**config.mk**
```make
export PLATFORM = asap7
export DESIGN_NAME = arm_multicycle_ctrl
export DESIGN_NICKNAME = d
export VERILOG_FILES = /design/src/rtl/arm_multicycle_ctrl.sv
export SDC_FILE = /design/constraint.sdc
export NUM_CORES = 1
export LEC_CHECK = 0
export BUFFER_PORTS_ARGS = -buffer_cell BUFx3_ASAP7_75t_R
export CORE_ASPECT_RATIO = 0.8
export CORE_MARGIN = 1.5
export CORE_UTILIZATION = 45
export CORNER = BC
export CTS_BUF_LIST = BUFx4_ASAP7_75t_R
export CTS_CLUSTER_DIAMETER = 5
export DETAILED_ROUTE_END_ITERATION = 10
export GPL_ROUTABILITY_DRIVEN = 1
export GPL_TIMING_DRIVEN = 0
export PLACE_DENSITY = 0.76
export SLEW_MARGIN = 10
export SYNTH_ARGS = -nofsm -noshare
export SYNTH_HDL_FRONTEND = slang
export SYNTH_SLANG_ARGS = --single-unit
```
**constraint.sdc**
```tcl
# times in ps, capacitances in fF
create_clock -name clk -period 190 [get_ports clk]
set_clock_uncertainty 5 [all_clocks]
set_input_delay 47.5 -clock clk [delete_from_list [all_inputs] [get_ports clk]]
set_output_delay 47.5 -clock clk [all_outputs]
set_load 5 [all_outputs]
```
**src/rtl/arm_multicycle_ctrl.sv**
```systemverilog
// arm_multicycle_ctrl: multicycle ARM control FSM with NZCV flags and condition-gated strobes
// Ports:
//   clk, reset            rising-edge clock, synchronous active-high reset
//   Cond, Op, Funct, Rd   instruction fields Instr[31:28], [27:26], [25:20], [15:12]
//   ALUFlags              ALU {N,Z,C,V} for the current cycle
//   PCWrite, MemWrite,    write strobes, gated by the latched condition result
//   RegWrite, IRWrite
//   AdrSrc, ResultSrc,    datapath mux selects
//   ALUSrcA, ALUSrcB
//   ImmSrc, RegSrc        extender mode and register read-address selects
//   ALUControl            ALU operation
//   Flags                 architectural NZCV register
//   State                 FSM state for debug
module arm_multicycle_ctrl #(
    parameter logic [3:0] RESET_FLAGS = 4'b0000
) (
    input  logic       clk,
    input  logic       reset,
    input  logic [3:0] Cond,
    input  logic [1:0] Op,
    input  logic [5:0] Funct,
    input  logic [3:0] Rd,
    input  logic [3:0] ALUFlags,
    output logic       PCWrite,
    output logic       MemWrite,
    output logic       RegWrite,
    output logic       IRWrite,
    output logic       AdrSrc,
    output logic [1:0] ResultSrc,
    output logic       ALUSrcA,
    output logic [1:0] ALUSrcB,
    output logic [1:0] ImmSrc,
    output logic [1:0] RegSrc,
    output logic [1:0] ALUControl,
    output logic [3:0] Flags,
    output logic [3:0] State
);
    typedef enum logic [3:0] {
        FETCH    = 4'd0,
        DECODE   = 4'd1,
        MEMADR   = 4'd2,
        MEMREAD  = 4'd3,
        MEMWB    = 4'd4,
        MEMWRITE = 4'd5,
        EXECR    = 4'd6,
        EXECI    = 4'd7,
        ALUWB    = 4'd8,
        BRANCH   = 4'd9
    } state_t;

    state_t     state, next;
    logic       condex, condex_q;
    logic       regw, memw, branch, aludec, nowrite, cvupd;
    logic [1:0] alu_op;
    logic [3:0] cmd;
    logic       n, z, c, v;

    assign cmd = Funct[4:1];
    assign {n, z, c, v} = Flags;
    assign State = state;

    always_comb begin
        condex = 1'b0;
        case (Cond)
            4'b0000: condex = z;
            4'b0001: condex = ~z;
            4'b0010: condex = c;
            4'b0011: condex = ~c;
            4'b0100: condex = n;
            4'b0101: condex = ~n;
            4'b0110: condex = v;
            4'b0111: condex = ~v;
            4'b1000: condex = c & ~z;
            4'b1001: condex = ~c | z;
            4'b1010: condex = n == v;
            4'b1011: condex = n != v;
            4'b1100: condex = ~z & (n == v);
            4'b1101: condex = z | (n != v);
            4'b1110: condex = 1'b1;
            default: condex = 1'b0;
        endcase
    end

    always_comb begin
        next = FETCH;
        case (state)
            FETCH:   next = DECODE;
            DECODE:  next = Op == 2'b01 ? MEMADR :
                            Op == 2'b00 ? (Funct[5] ? EXECI : EXECR) :
                            Op == 2'b10 ? BRANCH : FETCH;
            MEMADR:  next = Funct[0] ? MEMREAD : MEMWRITE;
            MEMREAD: next = MEMWB;
            EXECR:   next = ALUWB;
            EXECI:   next = ALUWB;
            default: next = FETCH;
        endcase
    end

    always_comb begin
        AdrSrc    = 1'b0;
        ResultSrc = 2'b00;
        ALUSrcA   = 1'b0;
        ALUSrcB   = 2'b00;
        regw      = 1'b0;
        memw      = 1'b0;
        branch    = 1'b0;
        aludec    = 1'b0;
        case (state)
            FETCH, DECODE: begin
                ALUSrcA   = 1'b1;
                ALUSrcB   = 2'b10;
                ResultSrc = 2'b10;
            end
            MEMADR:   ALUSrcB = 2'b01;
            MEMREAD:  AdrSrc = 1'b1;
            MEMWB: begin
                ResultSrc = 2'b01;
                regw      = 1'b1;
            end
            MEMWRITE: begin
                AdrSrc = 1'b1;
                memw   = 1'b1;
            end
            EXECR:    aludec = 1'b1;
            EXECI: begin
                ALUSrcB = 2'b01;
                aludec  = 1'b1;
            end
            ALUWB:    regw = ~nowrite;
            BRANCH: begin
                ALUSrcB   = 2'b01;
                ResultSrc = 2'b10;
                branch    = 1'b1;
            end
            default: ;
        endcase
    end

    // CMP shares the subtract op but never writes a register; unknown commands are inert adds
    always_comb begin
        alu_op  = 2'b00;
        nowrite = 1'b1;
        case (cmd)
            4'b0100: nowrite = 1'b0;
            4'b0010: {alu_op, nowrite} = {2'b01, 1'b0};
            4'b0000: {alu_op, nowrite} = {2'b10, 1'b0};
            4'b1100: {alu_op, nowrite} = {2'b11, 1'b0};
            4'b1010: alu_op = 2'b01;
            default: ;
        endcase
    end

    assign cvupd      = cmd == 4'b0100 || cmd == 4'b0010 || cmd == 4'b1010;
    assign ALUControl = aludec ? alu_op : 2'b00;
    assign ImmSrc     = Op == 2'b11 ? 2'b00 : Op;
    assign RegSrc     = {Op == 2'b01 & ~Funct[0], Op == 2'b10};

    // Strobes use the condition latched in DECODE, so an instruction's own flag update cannot gate it
    assign IRWrite  = ~reset & (state == FETCH);
    assign RegWrite = ~reset & regw & condex_q;
    assign MemWrite = ~reset & memw & condex_q;
    assign PCWrite  = ~reset & (state == FETCH | condex_q & (branch |
                      regw & Rd == 4'd15 & (state == ALUWB | state == MEMWB)));

    always_ff @(posedge clk) begin
        if (reset) begin
            state    <= FETCH;
            Flags    <= RESET_FLAGS;
            condex_q <= 1'b0;
        end else begin
            state <= next;
            if (state == DECODE) condex_q <= condex;
            if ((state == EXECR || state == EXECI) && Funct[0] && condex_q) begin
                Flags[3:2] <= ALUFlags[3:2];
                if (cvupd) Flags[1:0] <= ALUFlags[1:0];
            end
        end
    end
endmodule

```
# Word-level counts from Yosys, hierarchy flattened
# Index checks and enable logic that the tools add are counted.
[totals] regBits=9 output_inout_bits=24 word_cells=95 mem_count=0 input_bits=22 latch_bits=0 rom_bits=0 mem_bits_rw=0
[classes] n_reduce_logical=17 n_shift=0 muxes=18 eq_ne=33 div=0 add_sub_neg=0 n_bitwise=23 n_mul=0 order_cmp=0
[ops] cell="$eq 4x4->1 const B" n=12
[ops] cell="$eq 4x3->1 const B" n=9
[ops] cell="$eq 4x2->1 const B" n=5
[ops] cell="$pmux 4 s5" n=1
[ops] cell="$pmux 1 s15" n=1
[ops] cell="$and 1x1->1" n=12
[ops] cell="$logic_not 4->1" n=3
[ops] cell="$mux 4" n=3
[ops] cell="$eq 4x1->1 const B" n=2
[ops] cell="$pmux 2 s2" n=2
[ops] cell="$reduce_or 2->1" n=4
[ops] cell="$mux 1" n=6
[ops] cell="$not 1->1" n=6
[ops] cell="$pmux 2 s3" n=1
[ops] cell="$reduce_or 3->1" n=2
[ops] cell="$or 1x1->1" n=5
[ops] cell="$eq 2x2->1 const B" n=2
[ops] cell="$mux 2" n=2
[ops] cell="$reduce_or 4->1" n=1
[ops] cell="$logic_or 1x1->1" n=3
[ops] cell="$mux 3" n=1
[ops] cell="$eq 2x1->1 const B" n=1
[ops] cell="$logic_and 1x1->1" n=2
[ops] cell="$logic_not 2->1" n=1
[ops] cell="other kinds (4)" n=4

# Logic depth before layout (Yosys ltp)
# Gate-level depths: netlist of the first run.
[logic_depth] word_depth=9 ltp_mapped=6 depth_no_buf=5

# Worst setup path before layout of the first run
# No wires, ideal clock.
[synth_path] path_kind="reg-to-output" startpoint="reg state[2], in the netlist State[2]" endpoint="out PCWrite" path_buffers=1 setup_slack_ps=-30.3 t_required_ps=137.5 t_arrival_ps=167.8 path_stages_with_launch=7 path_cell_list="DFFHQNx1 > BUFx6f > INVx2 > OR3x1 > OAI21x1 > AND5x2 > AO32x1"
[synth_between] elab_chain_cells=8 word_cells_on_any_way=13 classes_between="eq/ne (3); mux (2); bitwise (7); reduce/logical (1)"
[synth_lines] element="start: declaration" line_no="51" rtl="state_t state, next;"
[synth_lines] element="start signal: assignment" line_no="171" rtl="state <= next;"
[synth_lines] element="$eq 4x4->1 or $eq 4x3->1 (tied branches)" line_no="108, 163"
[synth_lines] element="$pmux 1 s2" line_no="108" rtl="case (state)"
[synth_lines] element="$and 1x1->1 (2 in series)" line_no="163" rtl="regw & Rd == 4'd15 & (state == ALUWB | state == MEMWB)));"
[synth_lines] element="$or 1x1->1" line_no="162" rtl="assign PCWrite = ~reset & (state == FETCH | condex_q & (branch |"
[synth_lines] element="$and 1x1->1" line_no="162"
[synth_lines] element="$or 1x1->1 *" line_no="162"
[synth_lines] element="$and 1x1->1 *" line_no="162"
[synth_lines] element="end: declaration" line_no="24" rtl="output logic PCWrite,"
# Every way passes the cells marked *; elsewhere a longest branch is shown, timed or not.

# Worst setup path after layout of the first run
# Same ends and word-level chain as after synthesis.

==> results_dict.tcl, run 1 <==
set metrics [dict create \
    status "finished, violations left" \
    violations "negative setup slack" \
    hold_ws_ps 17.4 \
    stdcell_count 215 \
    setup_violations 15 \
    holdCritStartpoint "reset" \
    synth-xor-area-share 0.0495 \
    synth_cell_type_count 28 \
    grt_pass1_vias 1340 \
    wl_m4_um 41 \
    clock_latency_ps 35 \
    fin_nets 204 \
    grt_overflow 0 \
    ys.flop_type "DFFHQNx1" \
    pre_cts_ws_ps -29.7 \
    grtUsageTotal 0.0671 \
    grt_pass1_wl_um 603 \
    arrival_ps 188 \
    n_fill_cell 148 \
    fp.coreArea_sq_um 27.8 \
    synth_seq_cells 9 \
    cp_cell_sequence "BUFx6f > INVx5 > OR3x1 > OAI21x1 > AND5x2 > AO32x2 > BUFx6f" \
    worst_pin_slew_ps 45.6 \
    r2r_cells 9 \
    hold_class "in2reg" \
    yosysMostFrequentCell "INVx1" \
    reg2reg_from "State[2]" \
    cp_max_fo 4 \
    cp_slowest_stage_delay_ps 39 \
    tns_ps -424 \
    io_pins 46 \
    finalPower_mw 0.291 \
    finalWeightedCongestion 0.493 \
    vias 1386 \
    timing.rr.end "condex_q" \
    ctsHoldBuffers 0 \
    area_delta_synth_final_pct 53.1 \
    async_reset_ff_frac 0 \
    p_per_area_nw_per_um2 14400 \
    fp.dieH_um 7.85 \
    dp_cells 198 \
    cap_violations 0 \
    synthSimpleGateAreaFrac 0.363 \
    holdPathEnd "State[3]" \
    drive_gt1_frac 0.575 \
    synth.largest_area_cell "DFFHQNx1" \
    routedWlPerCell_um 1.75 \
    cts_buffers 3 \
    synthCells 120 \
    min_delay_path_depth 2 \
    drt_iter0_drc 30 \
    placed_area_sq_um 18.2 \
    crit_required_ps 138 \
    final_util 0.731 \
    m2Wirelength_um 122 \
    final_max_slew_viol_count 0 \
    diodes 0 \
    grt_setup_unrepaired "yes" \
    cts.sinks 9 \
    synth_compound_area_frac 0.261 \
    cp-start-kind "flop" \
    clkTransAtPathRegs_ps 11 \
    dr.pass1.iters 2 \
    antenna_left 0 \
    multi_input_area_sq_um 9.05 \
    critical-path-top-delay-family "simple AND/OR/NAND/NOR gates" \
    hold_violations 0 \
    grt_max_degree 11 \
    synth_comb_area_leader "simple AND/OR/NAND/NOR gates" \
    cts_max_path_buffers 2 \
    min_period_over_period 1.27 \
    fin_ws_ps -50.8 \
    synth_common_cells "INVx1 (20), NAND2x1 (12), OR3x1 (10), AND3x1 (9), DFFHQNx1 (9)" \
    avgSynthCellArea_sq_um 0.110 \
    p_leak_nw 15.4 \
    fmax_ghz 4.15 \
    r2r_slack_ps -8 \
    cp_slowest_cell "DFFHQNx1" \
    critPathBufInv 3 \
    synth-seq-area-share 0.198 \
    die_area_sq_um 71.2 \
    crit_path_end_kind "output port" \
    yosys_warnings 1 \
    tritoncts "done" \
    cts-root-buf "BUFx4" \
    dp_hpwl_um 295 \
    synth_area_sq_um 13.3 \
    yosys-top-cells-area "DFFHQNx1 (20%), NAND2x1 (7.9%), INVx1 (6.6%)" \
    dr_wl_m3_um 181 \
    synthAdderAreaFrac 0 \
    ir_drop_mv 4.55 \
    wl_um 377 \
    rows 17 \
    design_area_sq_um 20.3 \
    die_w_um 9.07 \
    start_util 0.477 \
    min_period_ps 241 \
    path_class "reg2out" \
    slew-limit-headroom 0.858 \
    drc 0 \
    synth.top_cell.area_share 0.198 \
    critical_path.most_common_cell "BUFx6f" \
    io_buffers 44 \
    regArea_sq_um 2.64 \
    cts-htree-levels 1 \
    viasPerCell 6.45 \
    syn_nets 142 \
]
worst max path at each step:
stage               to      from  cells after the start  slack [ps]
2_1_floorplan  PCWrite  State[2]                      6         -17
3_3_place_gp   PCWrite  Funct[2]                      7         -29
3_5_place_dp   PCWrite  Funct[2]                      7         -30
4_1_cts        PCWrite  State[2]                      7         -50
5_1_grt        PCWrite  State[2]                      7         -56
6_report       PCWrite  State[2]                      7         -51
routing by layer:
metal	part of all wire	up-vias	global-route usage
M5	0.085	0	0.0353
M2	0.32	711	0.130
M3	0.48	100	0.135
M1	-	538	-
M4	0.11	37	0.0267
M6	0	0	0
M7	0	-	0
cell type report:
class / count / area share
clock buffers: 4 / 0.0201
flip-flops and latches: 9 / 0.130
multi-input cells: 82 / 0.446
well taps: 34 / 0.0489
plain buffers: 7 / 0.0374
repair buffers: 57 / 0.261
inverters: 22 / 0.0560
flip-flops by register name (all words and copies together) (netlist names):
register / count
Flags: 4
State: 4
condex_q: 1
worst register-to-register path, delay by kind of cell (launching register included):
| family | cells | stage delay (ps) |
|---|---|---|
| buffers and inverters | 4 | 57 |
| DFF | 1 | 39 |
| and+or+nand+nor | 4 | 71 |
| AOI/OAI and AO/OA | 1 | 21 |
cells in the final DEF, fill, tap and decap left out, types with 2 or more instances in the layout:
cell,n
AND2x2,5
AND3x1,9
AND4x1,3
AO21x1,4
AO31x2,2
BUFx2,2
BUFx3,53
BUFx4,4
BUFx6f,8
DFFHQNx1,8
INVx1,18
NAND2x1,11
NOR2x1,4
OA211x2,7
OA21x2,6
OA33x2,2
OAI21x1,2
OR3x1,10
OR4x1,3
OR5x1,2
XOR2x2,3
where the power goes:
group | switching (mW) | internal, mW | total, mW | leakage (nW)
logic | 0.0653 | 0.0688 | 0.134 | 13.6
registers | 0.00373 | 0.0772 | 0.0809 | 1.51
clock network | 0.0265 | 0.0499 | 0.0764 | 0.304
kinds of logic (layout without fill, tap and decap cells):
family	count (synthesis)	after routing
simple gates	51	51
flops	9	9
xor+xnor	4	4
compound gates	27	27
buf+inv	29	90
timing repair:
action                     CTS  global route
setup endpoints to repair   13            14
gates cloned                 0             1
pin swaps                    7             9
resized for setup           22             3
setup buffers                9             4
Note: power is estimated with default switching activity, not from simulation.
==> run 2, diff against run 1 <==
SKIP_CTS_REPAIR_TIMING = 1   (was not set)
==> run 2 against run 1 <==
  * The run still ends with negative setup slack unresolved
  * Routed wire length down 7.4%
  * Largest cell class unchanged
  * Setup slack worse by 3.1 ps
  * Via count down 5.1%
  * Non-clock buffer count down 7
  * Die area unchanged
  * Global-route usage down 0.47 points
  * Final area down 5.0%
  * Count of clock-buffer cells in the layout unchanged
==> results_dict.tcl, run 2 (synthesis results as in run 1) <==
set metrics [dict create \
    area_delta_synth_final_pct 45.4 \
    cp_slowest_stage_delay_ps 39 \
    fp.dieH_um 7.85 \
    fin_nets 197 \
    critical-path-top-delay-family "simple AND/OR/NAND/NOR gates" \
    netSwitchingFraction 0.330 \
    worst_pin_slew_ps 45.1 \
    finalWeightedCongestion 0.493 \
    antenna_left 0 \
    routedWlPerCell_um 1.68 \
    critical_path.most_common_cell "BUFx6f" \
    crit_required_ps 138 \
    vias 1315 \
    grt_overflow 0 \
    status "finished, violations left" \
    final_common_cell "BUFx3" \
    critPathBufInv 3 \
    cts-root-buf "BUFx4" \
    cts_max_path_buffers 2 \
    power_frac_seq 0.288 \
    p_int_mw 0.188 \
    fp.coreArea_sq_um 27.8 \
    p_sw_mw 0.0926 \
    dr.pass1.iters 3 \
    viasPerCell 6.32 \
    drive_gt1_frac 0.552 \
    grt_setup_unrepaired "yes" \
    final_max_slew_viol_count 0 \
    hold_ws_ps 17.6 \
    wl_um 349 \
    fmax_ghz 4.10 \
    path_class "reg2out" \
    dp_hpwl_um 295 \
    drt_iter0_drc 27 \
    placed_area_sq_um 18.2 \
    violations "negative setup slack" \
    cp_max_fo 5 \
    cts.sinks 9 \
    combPwrFrac 0.441 \
    grtUsageTotal 0.0624 \
    clkTransAtPathRegs_ps 11 \
    p_leak_nw 13.8 \
    cp_slowest_cell "DFFHQNx1" \
    final_cell_mix "BUFx3 (49), INVx1 (18), NAND2x1 (12), OR3x1 (10), AND3x1 (9)" \
    arrival_ps 191 \
    design_area_sq_um 19.3 \
    p_per_area_nw_per_um2 14600 \
    slew-limit-headroom 0.859 \
    cts_buffers 3 \
    die_w_um 9.07 \
    holdCritStartpoint "reset" \
    die_area_sq_um 71.2 \
    tritoncts "done" \
    reg2reg_from "State[2]" \
    setup_violations 12 \
    io_buffers 44 \
    finalPower_mw 0.281 \
    hold_class "in2reg" \
    cap_violations 0 \
    cp-start-kind "flop" \
    clock_latency_ps 35 \
    min_period_over_period 1.28 \
    cp_cell_sequence "BUFx6f > INVx5 > OR3x1 > OAI21x1 > AND5x2 > AO32x2 > BUFx6f" \
    min_period_ps 244 \
    rows 17 \
    io_pins 46 \
    fin_ws_ps -54.0 \
    cts-htree-levels 1 \
    grt_pass1_vias 1279 \
    critPathLaunch "State[2]" \
    start_util 0.477 \
    crit_path_end_kind "output port" \
    diodes 0 \
    grt_pass1_wl_um 563 \
    grt_max_degree 11 \
    drc 0 \
    ir_drop_mv 4.47 \
    tns_ps -424 \
    hold_violations 0 \
    power_frac_clock 0.272 \
]
-- run 2: cell type report --
| cell class | instances | area [sq um] |
|---|---|---|
| well taps | 34 | 0.991 |
| repair buffers | 50 | 4.49 |
| multi-input cells | 82 | 8.94 |
| flip-flops and latches | 9 | 2.64 |
| plain buffers | 7 | 0.671 |
| clock buffers | 4 | 0.408 |
| fillers | 158 | 8.49 |
| inverters | 22 | 1.14 |
-- run 2: worst register-to-register path: cells and delay by family (launching register included) --
family | cells | stage delay (ps)
DFF | 1 | 38
buffers and inverters | 2 | 33
AOI/OAI and AO/OA | 2 | 48
and+or+nand+nor | 2 | 50
-- run 2: final timing paths --
kind	cells after the start	endpoint	slack, ps
max reg2reg	6	Flags[0]	9
min	2	State[3]	18
max	7	PCWrite	-54
min reg2reg	2	State[0]	54
-- run 2: routing by layer --
| metal | vias up | share of wire | wire length (um) | GRT usage |
|---|---|---|---|---|
| M1 | 524 | - | - | - |
| M2 | 666 | 0.33 | 116 | 0.122 |
| M3 | 90 | 0.48 | 169 | 0.127 |
| M4 | 35 | 0.097 | 34 | 0.0255 |
| M5 | 0 | 0.086 | 30 | 0.0304 |
| M6 | 0 | 0 | 0 | 0 |
| M7 | - | 0 | 0 | 0 |
-- run 2: metrics by stage --
stage,utilization,instances,worst slack [ps]
2_1_floorplan,-,120,-17.4
3_3_place_gp,0.654,198,-28.8
6_report,0.694,208,-54.0
4_1_cts,0.669,202,-56.5
5_1_grt,0.694,208,-59.3
3_5_place_dp,0.654,198,-29.7
-- run 2: power groups by stage --
stage	clock network, mW	registers, mW	logic [mW]
2_1_floorplan	0	0.0818	0.0792
3_3_place_gp	0	0.0824	0.117
3_5_place_dp	0	0.0824	0.118
4_1_cts	0.0762	0.0803	0.118
5_1_grt	0.0795	0.0811	0.128
6_report	0.0762	0.0808	0.124
==> run 3, diff against run 2 <==
TNS_END_PERCENT = 50   (was not set)
==> run 3 against run 2 <==
  * The run still ends with negative setup slack unresolved
  * Global-route usage is the same
  * Critical endpoint unchanged
  * Critical path depth is the same
  * Largest power group unchanged
  * Sequential share of layout area is the same
  * Flip-flop and latch count is the same
  * Setup slack gained 0.37 ps
  * Count of clock-buffer cells in the layout is the same
  * Clock power is essentially flat
==> results_dict.tcl, run 3 (synthesis results as in run 1) <==
set metrics [dict create \
    min_period_ps 244 \
    finalWeightedCongestion 0.493 \
    final_common_cell "BUFx3" \
    dr.pass1.iters 4 \
    final_cell_mix "BUFx3 (49), INVx1 (18), NAND2x1 (12), OR3x1 (10), AND3x1 (9)" \
    cp_slowest_cell "DFFHQNx1" \
    final_max_slew_viol_count 0 \
    critical_path.most_common_cell "BUFx6f" \
    cap_violations 0 \
    slew-limit-headroom 0.858 \
    status "finished, violations left" \
    min_period_over_period 1.28 \
    power_frac_seq 0.288 \
    cp-start-kind "flop" \
    cts.sinks 9 \
    cp_cell_sequence "BUFx6f > INVx5 > OR3x1 > OAI21x1 > AND5x2 > AO32x2 > BUFx6f" \
    clock_latency_ps 35 \
    diodes 0 \
    area_delta_synth_final_pct 45.4 \
    p_sw_mw 0.0927 \
    drc 0 \
    p_int_mw 0.188 \
    combPwrFrac 0.441 \
    arrival_ps 191 \
    grt_pass1_vias 1279 \
    io_pins 46 \
    drive_gt1_frac 0.552 \
    clkTransAtPathRegs_ps 11 \
    grt_busiest_layer "M3" \
    path_class "reg2out" \
    tritoncts "done" \
    routedWlPerCell_um 1.69 \
    fp.dieH_um 7.85 \
    cts_max_path_buffers 2 \
    wl_um 351 \
    worst_pin_slew_ps 45.4 \
    m2Wirelength_um 114 \
    dp_hpwl_um 295 \
    drt_iter0_drc 29 \
    m4_usage 0.0255 \
    viasPerCell 6.31 \
    p_leak_nw 13.8 \
    setup_violations 12 \
    p_per_area_nw_per_um2 14600 \
    grt_pass1_wl_um 563 \
    m2_usage 0.122 \
    power_frac_clock 0.272 \
    hold_class "in2reg" \
    stdcell_count 208 \
    grt_setup_unrepaired "yes" \
    fin_ws_ps -53.6 \
    die_area_sq_um 71.2 \
    cp_max_fo 5 \
    grt_max_degree 11 \
    dr_wl_m3_um 172 \
    cts_buffers 3 \
    vias 1312 \
    violations "negative setup slack" \
    rows 17 \
    fp.coreArea_sq_um 27.8 \
    n_fill_cell 158 \
    crit_required_ps 138 \
    die_w_um 9.07 \
    crit_path_end_kind "output port" \
    fin_nets 197 \
    antenna_left 0 \
    netSwitchingFraction 0.330 \
    fmax_ghz 4.10 \
    wl_m4_um 34 \
    cts-root-buf "BUFx4" \
    io_buffers 44 \
    grt_overflow 0 \
    cts-htree-levels 1 \
    grtUsageTotal 0.0624 \
    start_util 0.477 \
    finalPower_mw 0.281 \
    hold_violations 0 \
    cp_slowest_stage_delay_ps 39 \
    dp_cells 198 \
    grt_util_m3 0.127 \
    ir_drop_mv 4.47 \
]
==> run 3: cell counts in the layout (fill, tap and decap cells not counted) <==
Identical to the previous run, type by type.
==> run 3: worst max-delay path: cells and delay by family, from the launching register on <==
| kind | cells | cell delay [ps] |
|---|---|---|
| simple gates | 2 | 44 |
| flops | 1 | 39 |
| buf+inv | 3 | 36 |
| compound gates | 2 | 33 |
==> run 3: final timing paths <==
check / startpoint / endpoint / slack (ps) / depth (start not counted)
setup / recovery: State[2] / PCWrite / -54 / 7
hold / removal: reset / State[3] / 18 / 2
setup reg to reg: State[2] / Flags[0] / 9 / 6
hold reg to reg: State[0] / State[0] / 54 / 2
==> run 3: metal layers <==
layer,vias up,share of wire
M7,-,0
M6,0,0
M5,0,0.083
M4,35,0.097
M3,90,0.49
M2,663,0.32
M1,524,-
==> run 3: layout make-up <==
cell class	instances	area (sq um)	area share
Timing Repair Buffer	50	4.49	0.233
Multi-Input combinational cell	82	8.94	0.464
Tap cell	34	0.991	0.0514
Buffer	7	0.671	0.0348
Inverter	22	1.14	0.0590
Clock buffer	4	0.408	0.0212
Sequential cell	9	2.64	0.137
==> run 3: power groups by stage <==
| stage | clock network (mW) | registers (mW) | logic, mW |
|---|---|---|---|
| 3_3_place_gp | 0 | 0.0824 | 0.117 |
| 6_report | 0.0763 | 0.0808 | 0.124 |
| 2_1_floorplan | 0 | 0.0818 | 0.0792 |
| 4_1_cts | 0.0762 | 0.0803 | 0.118 |
| 5_1_grt | 0.0795 | 0.0811 | 0.128 |
| 3_5_place_dp | 0 | 0.0824 | 0.118 |
==> run 3: metrics by stage <==
| step | utilization | hold slack (ps) | setup slack [ps] | area (sq um) | TNS (ps) |
|---|---|---|---|---|---|
| 2_1_floorplan | - | 38.8 | -17.4 | 13.3 | -24.9 |
| 5_1_grt | 0.694 | 17.7 | -59.3 | 19.3 | -475 |
| 3_5_place_dp | 0.654 | 54.7 | -29.7 | 18.2 | -52.1 |
| 6_report | 0.694 | 17.7 | -53.6 | 19.3 | -422 |
| 3_3_place_gp | 0.654 | 54.9 | -28.8 | 18.2 | -51.6 |
| 4_1_cts | 0.669 | 17.3 | -56.5 | 18.6 | -408 |
